$ cat src/rtl/fetch_stage_if.sv
// Instruction-memory request/response bus between the fetch stage and imem.
// One request outstanding at a time; rvalid pulses once per accepted request.
interface fetch_stage_if;
  localparam int unsigned XLEN = 32;

  logic            imem_req;
  logic [XLEN-1:0] imem_addr;
  logic            imem_ready;
  logic            imem_rvalid;
  logic [XLEN-1:0] imem_rdata;

  modport master (
    output imem_req,
    output imem_addr,
    input  imem_ready,
    input  imem_rvalid,
    input  imem_rdata
  );

  modport slave (
    input  imem_req,
    input  imem_addr,
    output imem_ready,
    output imem_rvalid,
    output imem_rdata
  );
endinterface

$ cat src/rtl/fetch_stage.sv
// RV32I instruction-fetch stage with IF/ID register: single-outstanding imem
// fetch, one-entry hold buffer for stalled responses, redirect squashing.
module fetch_stage #(
  parameter logic [31:0] RESET_PC  = 32'h0000_0000,
  parameter logic [31:0] NOP_INSTR = 32'h0000_0013
) (
  input  logic                 clk,
  input  logic                 reset,
  input  logic                 StallF,
  input  logic                 StallD,
  input  logic                 FlushD,
  input  logic                 PCSrcE,
  input  logic [31:0]          PCTargetE,
  fetch_stage_if.master        imem,
  output logic [31:0]          InstrD,
  output logic [31:0]          PCD,
  output logic [31:0]          PCPlus4D,
  output logic                 ValidD
);

  localparam int unsigned XLEN = 32;

  typedef enum logic [1:0] {
    S_REQ  = 2'd0,
    S_WAIT = 2'd1,
    S_HOLD = 2'd2,
    S_DROP = 2'd3
  } state_e;

  state_e          state_q, state_d;
  logic [XLEN-1:0] pcf_q, pcf_d;
  logic [XLEN-1:0] hold_instr_q, hold_pc_q;
  logic [XLEN-1:0] ifid_instr_q, ifid_pc_q, ifid_pc4_q;
  logic            ifid_valid_q;

  logic            stall_c;
  logic            imem_req_c;
  logic            deliver_c;
  logic            capture_c;
  logic [XLEN-1:0] dlv_instr_c;
  logic [XLEN-1:0] dlv_pc_c;

  assign stall_c = StallF | StallD;

  // State register
  always_ff @(posedge clk) begin
    if (reset) state_q <= S_REQ;
    else       state_q <= state_d;
  end

  // Next-state logic
  always_comb begin
    state_d = state_q;
    unique case (state_q)
      S_REQ: begin
        if (imem.imem_ready) state_d = PCSrcE ? S_DROP : S_WAIT;
      end
      S_WAIT: begin
        if (imem.imem_rvalid) begin
          if (PCSrcE || !stall_c) state_d = S_REQ;
          else                    state_d = S_HOLD;
        end else if (PCSrcE) begin
          state_d = S_DROP;
        end
      end
      S_HOLD: begin
        if (PCSrcE || !stall_c) state_d = S_REQ;
      end
      S_DROP: begin
        if (imem.imem_rvalid) state_d = S_REQ;
      end
      default: state_d = S_REQ;
    endcase
  end

  // Output/control decode; imem_req depends only on state and reset
  always_comb begin
    imem_req_c  = 1'b0;
    deliver_c   = 1'b0;
    capture_c   = 1'b0;
    dlv_instr_c = imem.imem_rdata;
    dlv_pc_c    = pcf_q;
    unique case (state_q)
      S_REQ:  imem_req_c = !reset;
      S_WAIT: begin
        if (imem.imem_rvalid && !PCSrcE) begin
          deliver_c = !stall_c;
          capture_c = stall_c;
        end
      end
      S_HOLD: begin
        if (!PCSrcE && !stall_c) begin
          deliver_c   = 1'b1;
          dlv_instr_c = hold_instr_q;
          dlv_pc_c    = hold_pc_q;
        end
      end
      default: ;
    endcase
  end

  // Redirect overrides both the sequential increment and StallF
  always_comb begin
    pcf_d = pcf_q;
    if (PCSrcE)         pcf_d = PCTargetE;
    else if (deliver_c) pcf_d = pcf_q + XLEN'(4);
  end

  always_ff @(posedge clk) begin
    if (reset) begin
      pcf_q        <= RESET_PC;
      hold_instr_q <= '0;
      hold_pc_q    <= '0;
      ifid_instr_q <= NOP_INSTR;
      ifid_pc_q    <= '0;
      ifid_pc4_q   <= '0;
      ifid_valid_q <= 1'b0;
    end else begin
      pcf_q <= pcf_d;
      if (capture_c) begin
        hold_instr_q <= imem.imem_rdata;
        hold_pc_q    <= pcf_q;
      end
      // IF/ID: flush beats stall; an empty slot becomes a bubble
      if (FlushD || (!StallD && !deliver_c)) begin
        ifid_instr_q <= NOP_INSTR;
        ifid_pc_q    <= '0;
        ifid_pc4_q   <= '0;
        ifid_valid_q <= 1'b0;
      end else if (!StallD) begin
        ifid_instr_q <= dlv_instr_c;
        ifid_pc_q    <= dlv_pc_c;
        ifid_pc4_q   <= dlv_pc_c + XLEN'(4);
        ifid_valid_q <= 1'b1;
      end
    end
  end

  assign imem.imem_req  = imem_req_c;
  assign imem.imem_addr = pcf_q;
  assign InstrD         = ifid_instr_q;
  assign PCD            = ifid_pc_q;
  assign PCPlus4D       = ifid_pc4_q;
  assign ValidD         = ifid_valid_q;

endmodule

$ cat src/flat_wrapper.sv
// flat-port wrapper written by rule: the top's interface ports become plain ports
module fetch_stage_flat 
#(
  parameter logic [31:0] RESET_PC  = 32'h0000_0000,
  parameter logic [31:0] NOP_INSTR = 32'h0000_0013
)
  (clk, reset, StallF, StallD, FlushD, PCSrcE, PCTargetE, InstrD, PCD, PCPlus4D, ValidD, imem_imem_req, imem_imem_addr, imem_imem_ready, imem_imem_rvalid, imem_imem_rdata);
  fetch_stage_if imem_i ();
  input  logic clk;
  input  logic reset;
  input  logic StallF;
  input  logic StallD;
  input  logic FlushD;
  input  logic PCSrcE;
  input  logic [31:0] PCTargetE;
  output logic [31:0] InstrD;
  output logic [31:0] PCD;
  output logic [31:0] PCPlus4D;
  output logic ValidD;
  output wire logic [$bits(imem_i.imem_req)-1:0] imem_imem_req;
  output wire logic [$bits(imem_i.imem_addr)-1:0] imem_imem_addr;
  input wire logic [$bits(imem_i.imem_ready)-1:0] imem_imem_ready;
  input wire logic [$bits(imem_i.imem_rvalid)-1:0] imem_imem_rvalid;
  input wire logic [$bits(imem_i.imem_rdata)-1:0] imem_imem_rdata;
  assign imem_imem_req = imem_i.imem_req;
  assign imem_imem_addr = imem_i.imem_addr;
  assign imem_i.imem_ready = imem_imem_ready;
  assign imem_i.imem_rvalid = imem_imem_rvalid;
  assign imem_i.imem_rdata = imem_imem_rdata;
  fetch_stage #(.RESET_PC(RESET_PC), .NOP_INSTR(NOP_INSTR)) u_core (.clk(clk), .reset(reset), .StallF(StallF), .StallD(StallD), .FlushD(FlushD), .PCSrcE(PCSrcE), .PCTargetE(PCTargetE), .imem(imem_i), .InstrD(InstrD), .PCD(PCD), .PCPlus4D(PCPlus4D), .ValidD(ValidD));
endmodule
$ cat config.mk
export PLATFORM = ihp-sg13g2
export DESIGN_NAME = fetch_stage_flat
export DESIGN_NICKNAME = d
export VERILOG_FILES = /design/src/rtl/fetch_stage_if.sv /design/src/rtl/fetch_stage.sv /design/src/flat_wrapper.sv
export SDC_FILE = /design/constraint.sdc
export NUM_CORES = 1
export LEC_CHECK = 0
export BUFFER_PORTS_ARGS = -buffer_cell sg13g2_buf_2
export CORE_MARGIN = 25
export CORE_UTILIZATION = 50
export DETAILED_ROUTE_END_ITERATION = 6
export PLACE_DENSITY_LB_ADDON = 0.25
export SKIP_CTS_REPAIR_TIMING = 1
export SLEW_MARGIN = 20
export SYNTH_ARGS = -nofsm -noshare
export SYNTH_HDL_FRONTEND = slang
export SYNTH_SLANG_ARGS = --single-unit
$ cat constraint.sdc
create_clock -name clk -period 2.2 [get_ports clk]
set_input_delay 0.55 -clock clk [delete_from_list [all_inputs] [get_ports clk]]
set_output_delay 0.55 -clock clk [all_outputs]
set_load 0.03 [all_outputs]
# Word level (Yosys, flattened, before mapping)
# Cells that the tools add are included.
# word_totals
latchBits	0
memories	0
output_inout_bits	130
regBits	195
ramBits	0
mem_bits_ro	0
# classes
n_eq_ne	7
multipliers	0
n_mux	20
div	0
order_cmp	0
n_addsub	2
n_shift	0
bitwise	1
reduce_logical	14
# op_table
op	count
two-way mux 32 bit	6
adder 32 x 3 -> 32 bit, second input constant	2
two-way mux 2 bit	7
one-hot mux 2 bit (4 select lines)	1
logical NOT 1 bit	5
two-way mux 1 bit	5
== test 2 bit, second input constant	2
inequality test 2 bit, second input constant	2
AND reduction 4 bit	1
logical AND 1 bit	3
inequality test 3 bit, second input constant	1
== test 2 x 1 -> 1 bit, second input constant	1
logical NOT 2 bit	1
logical OR 1 bit	2
inequality test 2 x 1 -> 1 bit, second input constant	1
one-hot mux 1 bit (2 select lines)	1
nonzero test 2 bit	1
OR reduction 2 bit	1
OR 1 bit	1

# Longest topological paths before layout
# Gate-level depths: netlist (run 1).
# depth
depth_word	9
depth_mapped	12
mapped_depth_nobuf	7

# Least setup slack after synthesis (run 1)
# No wires, ideal clock.
# synth_path
path_type	in2reg
startpoint	in StallD
endpoint	reg u_core.ifid_pc4_q[29] (netlist: u_core.PCPlus4D[29])
arrival_ps	1790
slack_ps	282
n_path_buf	3
path_stages	10
path_cell_list	buf_8 > or3_1 > buf_4 > nor4_2 > nand4_1 > buf_4 > a221oi_1 > nand3_1 > xor2_1 > o21ai_1
# synth_between
elab_chain_cells	9
# synth_lines
element	line	text
start, declared	flat_wrapper.sv:12	input logic StallD;
parallel branches: the longest is 9 deep, another holds adder 32 x 3 -> 32 bit	n/a	
end signal, assigned	fetch_stage.sv:133	ifid_pc4_q <= dlv_pc_c + XLEN'(4);
end, declared	fetch_stage.sv:33	logic [XLEN-1:0] ifid_instr_q, ifid_pc_q, ifid_pc4_q;
# Several ways; the timed one is not identified.
# A chain may end at the register's enable or synchronous reset.

# Worst setup path in the final report (run 1)
# layout_path
startpoint	reg u_core.pcf_q[18] (netlist: u_core.imem.imem_addr[18])
endpoint	reg u_core.ifid_pc4_q[29] (netlist: u_core.PCPlus4D[29])
# layout_between
elab_chain_cells	3
# layout_lines
element	line	text
start, declared	fetch_stage.sv:31	logic [XLEN-1:0] pcf_q, pcf_d;
start signal, assigned	fetch_stage.sv:119	pcf_q <= pcf_d;
two-way mux 32 bit	fetch_stage.sv:92	if (!PCSrcE && !stall_c) begin
two-way mux 32 bit *	fetch_stage.sv:83	unique case (state_q)
adder 32 x 3 -> 32 bit *	fetch_stage.sv:133	
# Mark *: on every way between the ends. The rest lies on a longest branch, timed or not.

==> results by group, run 1 <==
Clock network
  – Bufs on Longest Clock Path: 3
  – Clock transition at path regs: 0.03 ns
  – Clk Tree Root Cell: buf_8
  – Clk Latency, worst-skew pair: 0.38 ns
  – CTS tree: done
  – Clock Sinks: between 150 and 200
  – H-Tree Depth: 5
  – TritonCTS Buffers: roughly 50

Synthesis
  – Cells after synthesis: roughly 1200
  – Post-synthesis cell area: approximately 0.019 mm^2
  – Top cells by area, synth: dfrbpq_1 51%, nand2_1 11%, a21oi_1 9.9%
  – Area leader, netlist: dfrbpq_1
  – Avg Inst Size Synth: 15.3 um^2
  – Unique masters post-synth: 32
  – Sequential area share after synthesis: about half
  – Yosys reg bits: 193
  – Yosys top cell area share: 50.8%
  – Synthesis Warnings: 1

Final layout
  – Fin area: between 0.02 and 0.025 mm^2
  – Filler cells: around 1900
  – Share of layout cells above drive strength 1: around 16%
  – Layout net count: around 1800
  – # diodes: 0
  – Area delta synth->final: 26.0%
  – Final std cells w/o fill: roughly 1700

Power and ir drop
  – Power per cell area: roughly 370 mW/mm^2
  – Net switching power: 1.48 mW
  – Max VDD drop: just under 9000 uV
  – Sequential power share: a little under three fifths
  – Net Sw Frac: 17.1%
  – P_int: 7.17 mW
  – Logic pwr share: approximately 6%
  – P_leak: approximately 900 nW
  – Clock share of power: between 30% and 40%

Worst setup path
  – Startpoint types: flop
  – Setup slack, reg-to-reg: approximately 0.23 ns
  – Critical Path AT: 2.21 ns
  – CP Capture Point: u_core.PCPlus4D[29]
  – CP max stage delay: between 0.3 and 0.4 ns
  – CP max-delay cell: a221oi_1
  – Highest net fanout along the worst path: 6
  – Crit path cell chain: and4_1, and3_1, nand4_1, a221oi_1, nand3_1, xor2_1, o21ai_1
  – FF-to-FF Start: u_core.imem.imem_addr[18]
  – Worst Path Required: 2.44 ns
  – Critical path class: flop to flop
  – Crit path from: u_core.imem.imem_addr[18]
  – Crit. End Element: flop
  – Worst R2R End: u_core.PCPlus4D[29]
  – Worst reg2reg path depth: 7

Drt
  – 1st-pass router iterations: 4
  – DRT iter0 DRCs: 540
  – Final wirelength: about 44 mm
  – DRC violations left: 0
  – WL/cell: 25.9 um
  – Via Count: 9429
  – Post-route ant nets: 0
  – Vias/cell: around 5.6

Floorplan
  – Die ar.: around 0.059 mm^2
  – # rows: 50
  – CORE AREA: ~0.036 mm^2
  – Tap cell count: 0
  – Starting density of the core: 51.2%
  – Io pins: between 200 and 250
  – Chip Width: about 240 um
  – Chip height: 243 um

Placement
  – Port bufs: about 200
  – DP Cell Count: between 1500 and 2000
  – Placed cell areas: roughly 0.022 mm^2
  – Dpl hpwl: between 30 and 40 mm
  – Routability congestion estimate: roughly 0.54

STA
  – Worst slew margin: 86.7%
  – Final hold vios: 0
  – RSZ-0062 raised after global routing: no
  – Min cycle time layout: 1.97 ns
  – Worst Skew: 0.00746 ns
  – Post-Route Setup TNS: 0 ns
  – Final period utilization: between 80% and 90%
  – Slew @ Worst Pin: about 0.33 ns
  – # setup viols final: 0
  – Max-fanout violation count: 1
  – Top achievable clock speed: between 500 and 600 MHz
  – Slew Limit Fails: 0

GRT
  – All-Layer GR Usage: 9.77%
  – Initial antenna violation count: 0
  – Pin count of the biggest net entering global routing: 17
  – First-pass GRT wire length: ~67 mm
  – Vias in the first global route: 9851
  – GR Overflow Total: 0

Run status
  – Violated checks: fanout limit
  – Status: finished, violations left

Min path
  – HP Class: flop to flop

Flow run
  – Max_cap viols: 0
## final cells by class
class	count	area [um^2]	area share, %
clock buffer	49	1500	6.41
clock inverter	1	5.44	0.0232
inverter	8	43.5	0.186
multi-input combinational	894	8100	34.5
sequential	193	9450	40.3
tie	193	1400	5.97
timing repair buffer	349	2960	12.6
## power by group through the flow
stage,logic [mW],clock network (mW),registers [mW]
2_1_floorplan,0.297,0,4.95
3_3_place_gp,0.514,0,4.92
3_5_place_dp,0.522,0,4.92
4_1_cts,0.524,3.28,4.88
5_1_grt,0.588,3.42,4.88
6_report,0.529,3.25,4.88
## Yosys cell counts
cell type,n
nand2_1,280
a21oi_1,204
dfrbpq_1,193
nor2_1,127
buf_1,94
o21ai_1,42
nand3_1,36
mux2_1,25
xor2_1,22
nor3_1,20
buf_2,18
and2_1,17
xnor2_1,17
a221oi_1,14
nand4_1,14
and4_1,13
a22oi_1,11
nand2b_1,10
nor2b_1,10
nor4_1,9
inv_1,8
a21o_1,7
buf_4,7
and3_1,4
or2_1,4
buf_8,3
nand3b_1,2
nor3_2,2
or3_1,2
nand2_2,1
nor4_2,1
tiehi,1
## layout by cell type, fill, tap and decap left out, types with 3 or more instances in the layout
| cell type | Yosys | routed |
|---|---|---|
| and3_1 | 4 | 4 |
| or2_1 | 4 | 4 |
| nand3_1 | 36 | 36 |
| inv_1 | 8 | 9 |
| nand4_1 | 14 | 14 |
| tiehi | 1 | 193 |
| xnor2_1 | 17 | 17 |
| and2_1 | 17 | 17 |
| a21o_1 | 7 | 7 |
| buf_8 | 3 | 35 |
| dfrbpq_1 | 193 | 193 |
| xor2_1 | 22 | 22 |
| buf_2 | 18 | 207 |
| a221oi_1 | 14 | 14 |
| a22oi_1 | 11 | 11 |
| mux2_1 | 25 | 25 |
| and4_1 | 13 | 13 |
| buf_1 | 94 | 137 |
| nand2_1 | 280 | 280 |
| nand2b_1 | 10 | 10 |
| a21oi_1 | 204 | 204 |
| nor4_1 | 9 | 9 |
| nor2_1 | 127 | 127 |
| buf_16 | 0 | 16 |
| nor3_1 | 20 | 20 |
| o21ai_1 | 42 | 42 |
| buf_4 | 7 | 3 |
| nor2b_1 | 10 | 10 |
## worst max-delay path, delay by kind of cell (launching register included)
kind | cells | cell delay, ns
xor+xnor | 1 | 0.14
flops | 1 | 0.29
compound gates | 2 | 0.44
simple gates | 4 | 0.97
## kinds of logic after synthesis
family                 share of synthesized area (%)
AND/OR/NAND/NOR                                 23.8
AO/OA/AOI/OAI                                   14.2
flip-flops                                      50.8
buffers and inverters                           5.70
XOR/XNOR                                        3.04
multiplexers                                    2.44
other                                         0.0390
## per-layer routing
layer   vias up  GRT usage, %  routed length [um]
Metal4        3             0                 979
Metal3      163          17.0               21300
Metal2     4274          22.6               21400
Metal1     4989             -                   -
Metal5        -             0                   7
## flip-flops by register name (all words and copies together), names as in the netlist
register,flops
u_core.state_q,2
u_core.hold_pc_q,32
u_core.InstrD,32
u_core.imem.imem_addr,32
u_core.PCPlus4D,32
u_core.PCD,30
u_core.ValidD,1
u_core.hold_instr_q,32
## worst min-delay path by stage
stage	from	to	slack, ns	depth (start not counted)
6_report	u_core.hold_instr_q[3]	u_core.hold_instr_q[3]	0.30	2
2_1_floorplan	u_core.hold_pc_q[31]	u_core.hold_pc_q[31]	0.28	2
3_3_place_gp	u_core.PCPlus4D[30]	u_core.PCPlus4D[30]	0.28	2
5_1_grt	u_core.PCPlus4D[30]	u_core.PCPlus4D[30]	0.31	2
4_1_cts	u_core.PCPlus4D[30]	u_core.PCPlus4D[30]	0.30	2
3_5_place_dp	u_core.PCPlus4D[30]	u_core.PCPlus4D[30]	0.29	2
## per-stage QoR
step	total power, mW	setup slack (ns)	util (%)	hold slack, ns
finish	8.65	0.233	64.5	0.296
global route	8.89	0.122	64.5	0.309
CTS	8.68	0.286	64.5	0.296
detailed placement	5.44	0.0657	60.4	0.288
global placement	5.43	0.116	60.4	0.282
floorplan	5.24	0.282	-	0.277
(Power assumes the default switching activity.)
==> run 2, diff against run 1 <==
--- a/config.mk
+++ b/config.mk
@@ -5,6 +5,7 @@
 export SDC_FILE = /design/constraint.sdc
 export NUM_CORES = 1
 export LEC_CHECK = 0
+export ABC_AREA = 1
 export BUFFER_PORTS_ARGS = -buffer_cell sg13g2_buf_2
 export CORE_MARGIN = 25
 export CORE_UTILIZATION = 50
==> results by group, run 2 <==
Final layout
  – # diodes: 0 (unchanged)
  – Final std cells w/o fill: 1719 (+1.9%)
  – Final Util: 69.6% (+5.1 points)
  – Area delta synth->final: 35.5%
  – Fin area: 0.0233 mm^2 (-0.56%)
  – Share of layout cells above drive strength 1: 19.0% (+3.3 points)
  – Most frequent cells in the layout: 228 x buf_1, 221 x a21oi_1, 213 x buf_2, 196 x o21ai_1, 193 x tiehi
  – Commonest non-fill, non-tap cell in the layout: buf_1
  – Layout net count: 1791 (+1.8%)

Power and ir drop
  – Net Sw Frac: 18.5% (+1.4 points)
  – P_int: 7.44 mW (+3.6%)
  – Design Power: 9.12 mW (+5.4%)
  – Net switching power: 1.69 mW (+14%)
  – Clock share of power: 35.6% (-1.9 points)
  – Power per cell area: 391 mW/mm^2 (+6.0%)
  – Logic pwr share: 8.9% (+2.8 points)
  – P_leak: 780 nW (-15%)
  – Max VDD drop: 11500 uV (+31%)
  – Sequential power share: 55.5% (-0.9 points)

Min path
  – HP Class: flop to flop

Floorplan
  – Io pins: 202 (unchanged)
  – Tap cell count: 0 (unchanged)
  – Starting density of the core: 51.4% (+0.19 points)
  – Chip height: 236 um (-3.0%)
  – Chip Width: 236 um (-3.0%)
  – Die ar.: 0.0555 mm^2 (-6.0%)
  – CORE AREA: 0.0335 mm^2 (-7.8%)
  – # rows: 48 (-4.0%)

Worst setup path
  – Highest net fanout along the worst path: 4 (-2)
  – Setup slack, reg-to-reg: -0.52 ns (-0.75 ns)
  – Startpoint types: primary input
  – Critical path class: primary input to flop
  – FF-to-FF Start: u_core.state_q[1]
  – Crit. End Element: flop
  – Worst reg2reg path depth: 23 (+16)
  – Crit path from: StallD
  – CP max stage delay: 0.19 ns (-0.16 ns)
  – Worst R2R End: u_core.PCPlus4D[31]
  – Worst Path Required: 2.46 ns (+0.02 ns)
  – Critical Path AT: 3.01 ns (+0.80 ns)
  – CP max-delay cell: nand4_1
  – CP Capture Point: u_core.PCPlus4D[31]
  – Crit path cell chain: buf_16, nor2_2, buf_2, nand3_1, nand2_1, nand3_1, nor3_2, nand4_1, buf_2, nor3_2, nand4_1, nor3_2, nand4_1, buf_4, nor3_2, nand4_1, buf_4, nor4_2, nand2_2, nand2_2, nand3_1, nor2b_1

Clock network
  – Clk Latency, worst-skew pair: 0.37 ns (about the same)
  – H-Tree Depth: 5 (unchanged)
  – Clock transition at path regs: 0.03 ns (about the same)
  – Bufs on Longest Clock Path: 3 (unchanged)
  – Clk Tree Root Cell: buf_8
  – Clock Sinks: 193 (unchanged)
  – TritonCTS Buffers: 49 (unchanged)
  – CTS tree: done

STA
  – RSZ-0062 raised after global routing: yes
  – Final period utilization: 125% (+36 points)
  – Top achievable clock speed: 363 MHz (-29%)
  – Min cycle time layout: 2.76 ns (+0.789 ns)
  – Slew @ Worst Pin: 0.302 ns (-0.0304 ns)
  – Slew Limit Fails: 0 (unchanged)
  – Worst Skew: 0.00541 ns (-0.00205 ns)
  – Final hold vios: 0 (unchanged)
  – Final WS setup: -0.556 ns (-0.789 ns)
  – Worst slew margin: 88.0% (+1.2 points)
  – Post-Route Setup TNS: -5.94 ns (-5.94 ns)
  – Max-fanout violation count: 1 (unchanged)
  – Hold slack final: 0.287 ns (-0.00899 ns)
  – # setup viols final: 19 (+19)

Synthesis
  – Most used DFF post-synth: dfrbpq_1
  – Top cells by area, synth: dfrbpq_1 55%, a21oi_1 12%, o21ai_1 10%
  – Post-synthesis cell area: 0.0172 mm^2 (-7.5%)
  – Yosys top cell area share: 54.9% (+4.1 points)
  – Count leader, synth: a21oi_1
  – Synthesis Warnings: 1 (unchanged)
  – Unique masters post-synth: 27 (-16%)
  – Avg Inst Size Synth: 15.5 um^2 (+1.5%)
  – Commonest cells post-synth: 225 x a21oi_1, 196 x o21ai_1, 193 x dfrbpq_1
  – Yosys reg bits: 193 (unchanged)
  – Sequential area share after synthesis: 54.9% (+4.1 points)
  – Cells after synthesis: 1110 (-8.9%)
  – Area leader, netlist: dfrbpq_1

GRT
  – Initial antenna violation count: 0 (unchanged)
  – All-Layer GR Usage: 9.62% (-0.15 points)
  – First-pass GRT wire length: 61.5 mm (-8.1%)
  – Pin count of the biggest net entering global routing: 17 (unchanged)
  – Vias in the first global route: 9360 (-5.0%)
  – GR Overflow Total: 0 (unchanged)

Drt
  – Final wirelength: 40.7 mm (-6.8%)
  – 1st-pass router iterations: 4 (unchanged)
  – Vias/cell: 5.38 (-3.8%)
  – Metal2 WL: 21.2 mm (-1.2%)
  – Post-route ant nets: 0 (unchanged)
  – Wire length on Metal4: 1.25 mm (+28%)
  – WL/cell: 23.7 um (-8.6%)
  – Via Count: 9246 (-1.9%)
  – DRT iter0 DRCs: 501 (-7.2%)
  – DRC violations left: 0 (unchanged)
  – Metal3 Wirelength: 18.3 mm (-14%)

Run status
  – Violated checks: fanout limit, setup timing
  – Status: finished, violations left

Flow run
  – Max_cap viols: 0 (unchanged)

Placement
  – DP Cell Count: 1649 (+0.73%)
  – Port bufs: 201 (unchanged)
  – Routability congestion estimate: 0.546 (+1.1%)
  – Placed cell areas: 0.0215 mm^2 (-1.9%)
  – Worst slack at placement: -0.938 ns (-1.00 ns)
  – Dpl hpwl: 32.8 mm (-7.5%)
-- run 2: changes by cell type in the layout (fill, tap and decap cells not counted), moves of 11 or more --
cell	previous run	this run
nor2_2	0	13
buf_1	137	228
xor2_1	22	2
a221oi_1	14	1
nand2_1	280	77
nor2_1	127	46
a21oi_1	204	221
nand2_2	1	19
a22oi_1	11	22
and4_1	13	0
o21ai_1	42	196
and2_1	17	5
inv_1	9	131
mux2_1	25	0
-- run 2: cells by family after synthesis --
logic type / count (synthesis) / share of synthesized area, %
DFF: 193 / 54.9
other: 1 / 0.0421
and+or+nand+nor: 229 / 11.1
buffers and inverters: 220 / 8.42
AOI/OAI and AO/OA: 445 / 23.7
xor gates and xnor gates: 22 / 1.85
-- run 2: worst min-delay path by stage --
stage / start / to / slack [ns] / cells past startpoint
CTS: u_core.hold_pc_q[7] / u_core.hold_pc_q[7] / 0.29 / 2
detailed placement: u_core.hold_pc_q[7] / u_core.hold_pc_q[7] / 0.28 / 2
global placement: u_core.hold_pc_q[31] / u_core.hold_pc_q[31] / 0.28 / 2
floorplan: u_core.hold_pc_q[2] / u_core.hold_pc_q[2] / 0.27 / 2
finish: u_core.hold_pc_q[7] / u_core.hold_pc_q[7] / 0.29 / 2
global route: u_core.hold_pc_q[30] / u_core.hold_pc_q[30] / 0.30 / 2
-- run 2: power by group through the flow --
stage	registers [mW]	clock network [mW]	logic, mW
final	5.07	3.24	0.813
after global routing	5.08	3.44	0.908
after CTS	5.06	3.28	0.798
after detailed placement	5.10	0	0.792
after global placement	5.10	0	0.773
after floorplan	5.16	0	0.437
-- run 2: layer usage --
metal	GRT usage (%)	share of wire, %
Metal2	23.3	52
Metal3	15.8	45
Metal4	0.174	3.1
Metal5	0	0
-- run 2: layout make-up --
cell class                 count  area [um^2]
fill                        1600        10200
multi-input combinational    696         6430
inverter                     138          769
timing repair buffer         448         3760
sequential                   193         9460
clock buffer                  50         1510
tie                          193         1400
clock inverter                 1         5.44
-- run 2: critical path: cells and delay by family --
family / cells / cell delay [ns]
simple gates: 17 / 1.94
buf+inv: 5 / 0.53
==> run 3, diff against run 2 <==
--- a/config.mk
+++ b/config.mk
@@ -7,8 +7,9 @@
 export LEC_CHECK = 0
 export ABC_AREA = 1
 export BUFFER_PORTS_ARGS = -buffer_cell sg13g2_buf_2
-export CORE_MARGIN = 25
-export CORE_UTILIZATION = 50
+export CORE_ASPECT_RATIO = 0.75
+export CORE_MARGIN = 22
+export CORE_UTILIZATION = 56
 export DETAILED_ROUTE_END_ITERATION = 6
 export PLACE_DENSITY_LB_ADDON = 0.25
 export SKIP_CTS_REPAIR_TIMING = 1
==> results by group, run 3 (synthesized netlist as in run 2, its figures left out) <==
Drt
  – Vias/cell: 5.47 (+1.7%)
  – Highest Signal Layer: Metal5
  – Post-route ant nets: 0 (unchanged)
  – Metal2 WL: 22.7 mm (+7.2%)
  – Metal3 Wirelength: 18.6 mm (+1.5%)
  – WL/cell: 24.4 um (+3.0%)
  – Final wirelength: 43.1 mm (+5.8%)
  – 1st-pass router iterations: 4 (unchanged)
  – Wire length on Metal4: 1.80 mm (+44%)
  – DRT iter0 DRCs: 592 (+18%)
  – Via Count: 9658 (+4.5%)
  – DRC violations left: 0 (unchanged)

Floorplan
  – Tap cell count: 0 (unchanged)
  – Starting density of the core: 56.4% (+5.0 points)
  – Chip Width: 247 um (+4.6%)
  – # rows: 40 (-17%)
  – CORE AREA: 0.0306 mm^2 (-8.9%)
  – Die ar.: 0.0483 mm^2 (-13%)
  – Io pins: 202 (unchanged)
  – Chip height: 196 um (-17%)

Placement
  – Port bufs: 201 (unchanged)
  – Dpl hpwl: 32.7 mm (-0.53%)
  – DP Cell Count: 1647 (-0.12%)
  – Placed cell areas: 0.0216 mm^2 (+0.36%)
  – Routability congestion estimate: 0.555 (+1.6%)

Power and ir drop
  – Power per cell area: 385 mW/mm^2 (-1.5%)
  – P_leak: 584 nW (-25%)
  – Design Power: 9.15 mW (+0.33%)
  – Max VDD drop: 8920 uV (-23%)

STA
  – Max-fanout violation count: 1 (unchanged)
  – Worst slew margin: 81.3% (-6.7 points)
  – Hold slack final: 0.289 ns (+0.00226 ns)
  – # setup viols final: 20 (+1)
  – Top achievable clock speed: 378 MHz (+4.1%)
  – Worst Skew: 0.00598 ns (+0.000565 ns)
  – Final period utilization: 120% (-4.9 points)
  – RSZ-0062 raised after global routing: yes
  – Slew Limit Fails: 0 (unchanged)
  – Final hold vios: 0 (unchanged)
  – Min cycle time layout: 2.65 ns (-0.108 ns)
  – Slew @ Worst Pin: 0.469 ns (+0.167 ns)
  – Final WS setup: -0.448 ns (+0.108 ns)

GRT
  – First-pass GRT wire length: 62.1 mm (+0.97%)
  – Vias in the first global route: 9206 (-1.6%)
  – Initial antenna violation count: 0 (unchanged)
  – Pin count of the biggest net entering global routing: 17 (unchanged)
  – All-Layer GR Usage: 11.0% (+1.4 points)
  – GR Overflow Total: 0 (unchanged)

Worst setup path
  – Setup slack, reg-to-reg: -0.45 ns (+0.07 ns)
  – Crit. End Element: flop
  – FF-to-FF Start: u_core.imem.imem_addr[4]
  – Worst R2R End: u_core.imem.imem_addr[9]
  – Critical Path AT: 2.89 ns (-0.12 ns)
  – Highest net fanout along the worst path: 2 (-2)
  – CP dominant cell by count: buf_1
  – Crit path from: u_core.imem.imem_addr[4]
  – Worst Path Required: 2.45 ns (about the same)
  – CP max-delay cell: dfrbpq_2
  – CP Capture Point: u_core.imem.imem_addr[9]
  – Critical path class: flop to flop
  – CP max stage delay: 0.18 ns (about the same)
  – Worst reg2reg path depth: 32 (+39%)
  – Startpoint types: flop

Final layout
  – Fin area: 0.0238 mm^2 (+1.9%)
  – Share of layout cells above drive strength 1: 18.5% (-0.50 points)
  – # diodes: 0 (unchanged)
  – Area delta synth->final: 38.0%
  – Filler cells: 1309 (-18%)
  – Most frequent cells in the layout: 269 x buf_1, 223 x a21oi_1, 211 x buf_2, 196 x o21ai_1, 193 x tiehi
  – Commonest non-fill, non-tap cell in the layout: buf_1
  – Final std cells w/o fill: 1765 (+2.7%)
  – Final Util: 77.8% (+8.2 points)
  – Layout net count: 1836 (+2.5%)

Min path
  – HP Class: flop to flop

Clock network
  – H-Tree Depth: 5 (unchanged)
  – Clk Tree Root Cell: buf_8
  – Clock transition at path regs: 0.03 ns (about the same)
  – TritonCTS Buffers: 49 (unchanged)
  – CTS tree: done
  – Bufs on Longest Clock Path: 3 (unchanged)
  – Clk Latency, worst-skew pair: 0.37 ns (about the same)
  – Clock Sinks: 193 (unchanged)

Run status
  – Status: finished, violations left
  – Violated checks: fanout limit, setup timing

Flow run
  – Max_cap viols: 0 (unchanged)
==> run 3: cell types whose count changed in the layout (fill, tap and decap cells not counted), sizes merged <==
cell  change
buf      +46
==> run 3: how the worst min path moves through the flow <==
stage                              start              endpoint  slack [ns]  cells past startpoint
global route         u_core.hold_pc_q[7]   u_core.hold_pc_q[7]        0.30                      2
CTS                 u_core.hold_pc_q[18]  u_core.hold_pc_q[18]        0.29                      2
finish              u_core.hold_pc_q[27]  u_core.hold_pc_q[27]        0.29                      2
global placement    u_core.hold_pc_q[22]  u_core.hold_pc_q[22]        0.28                      2
detailed placement  u_core.hold_pc_q[18]  u_core.hold_pc_q[18]        0.28                      2
floorplan            u_core.hold_pc_q[2]   u_core.hold_pc_q[2]        0.27                      2
==> run 3: where the power goes <==
part	internal, mW	switching (mW)	total (mW)
registers	4.99	0.0708	5.06
logic	0.286	0.552	0.838
clock network	2.17	1.08	3.25
total	7.45	1.70	9.15
==> run 3: critical path: cells and delay by family (launching register included) <==
family,cells,cell delay [ns]
AND/OR/NAND/NOR,6,0.45
XOR/XNOR,1,0.13
buffers and inverters,24,1.67
flip-flops,1,0.18
AO/OA/AOI/OAI,1,0.08
==> run 3: metrics by stage <==
| stage | setup WS, ns | setup TNS [ns] |
|---|---|---|
| detailed placement | -0.664 | -8.97 |
| global route | -0.640 | -8.58 |
| finish | -0.448 | -4.86 |
| floorplan | -0.927 | -13.49 |
| global placement | -0.611 | -6.92 |
| CTS | -0.478 | -4.01 |
==> run 3: cell type report <==
cell class | instances | area [um^2] | area share (%)
clock inverter | 1 | 5.44 | 0.0229
multi-input combinational | 696 | 6420 | 27.0
sequential | 193 | 9460 | 39.8
timing repair buffer | 493 | 4210 | 17.7
inverter | 138 | 766 | 3.22
tie | 193 | 1400 | 5.89
clock buffer | 51 | 1520 | 6.39
==> run 3: per-layer routing <==
metal	track usage [%]	up-vias
Metal3	17.7	300
Metal1	-	5000
Metal2	27.1	4356
Metal4	0.243	2
Metal5	0	-
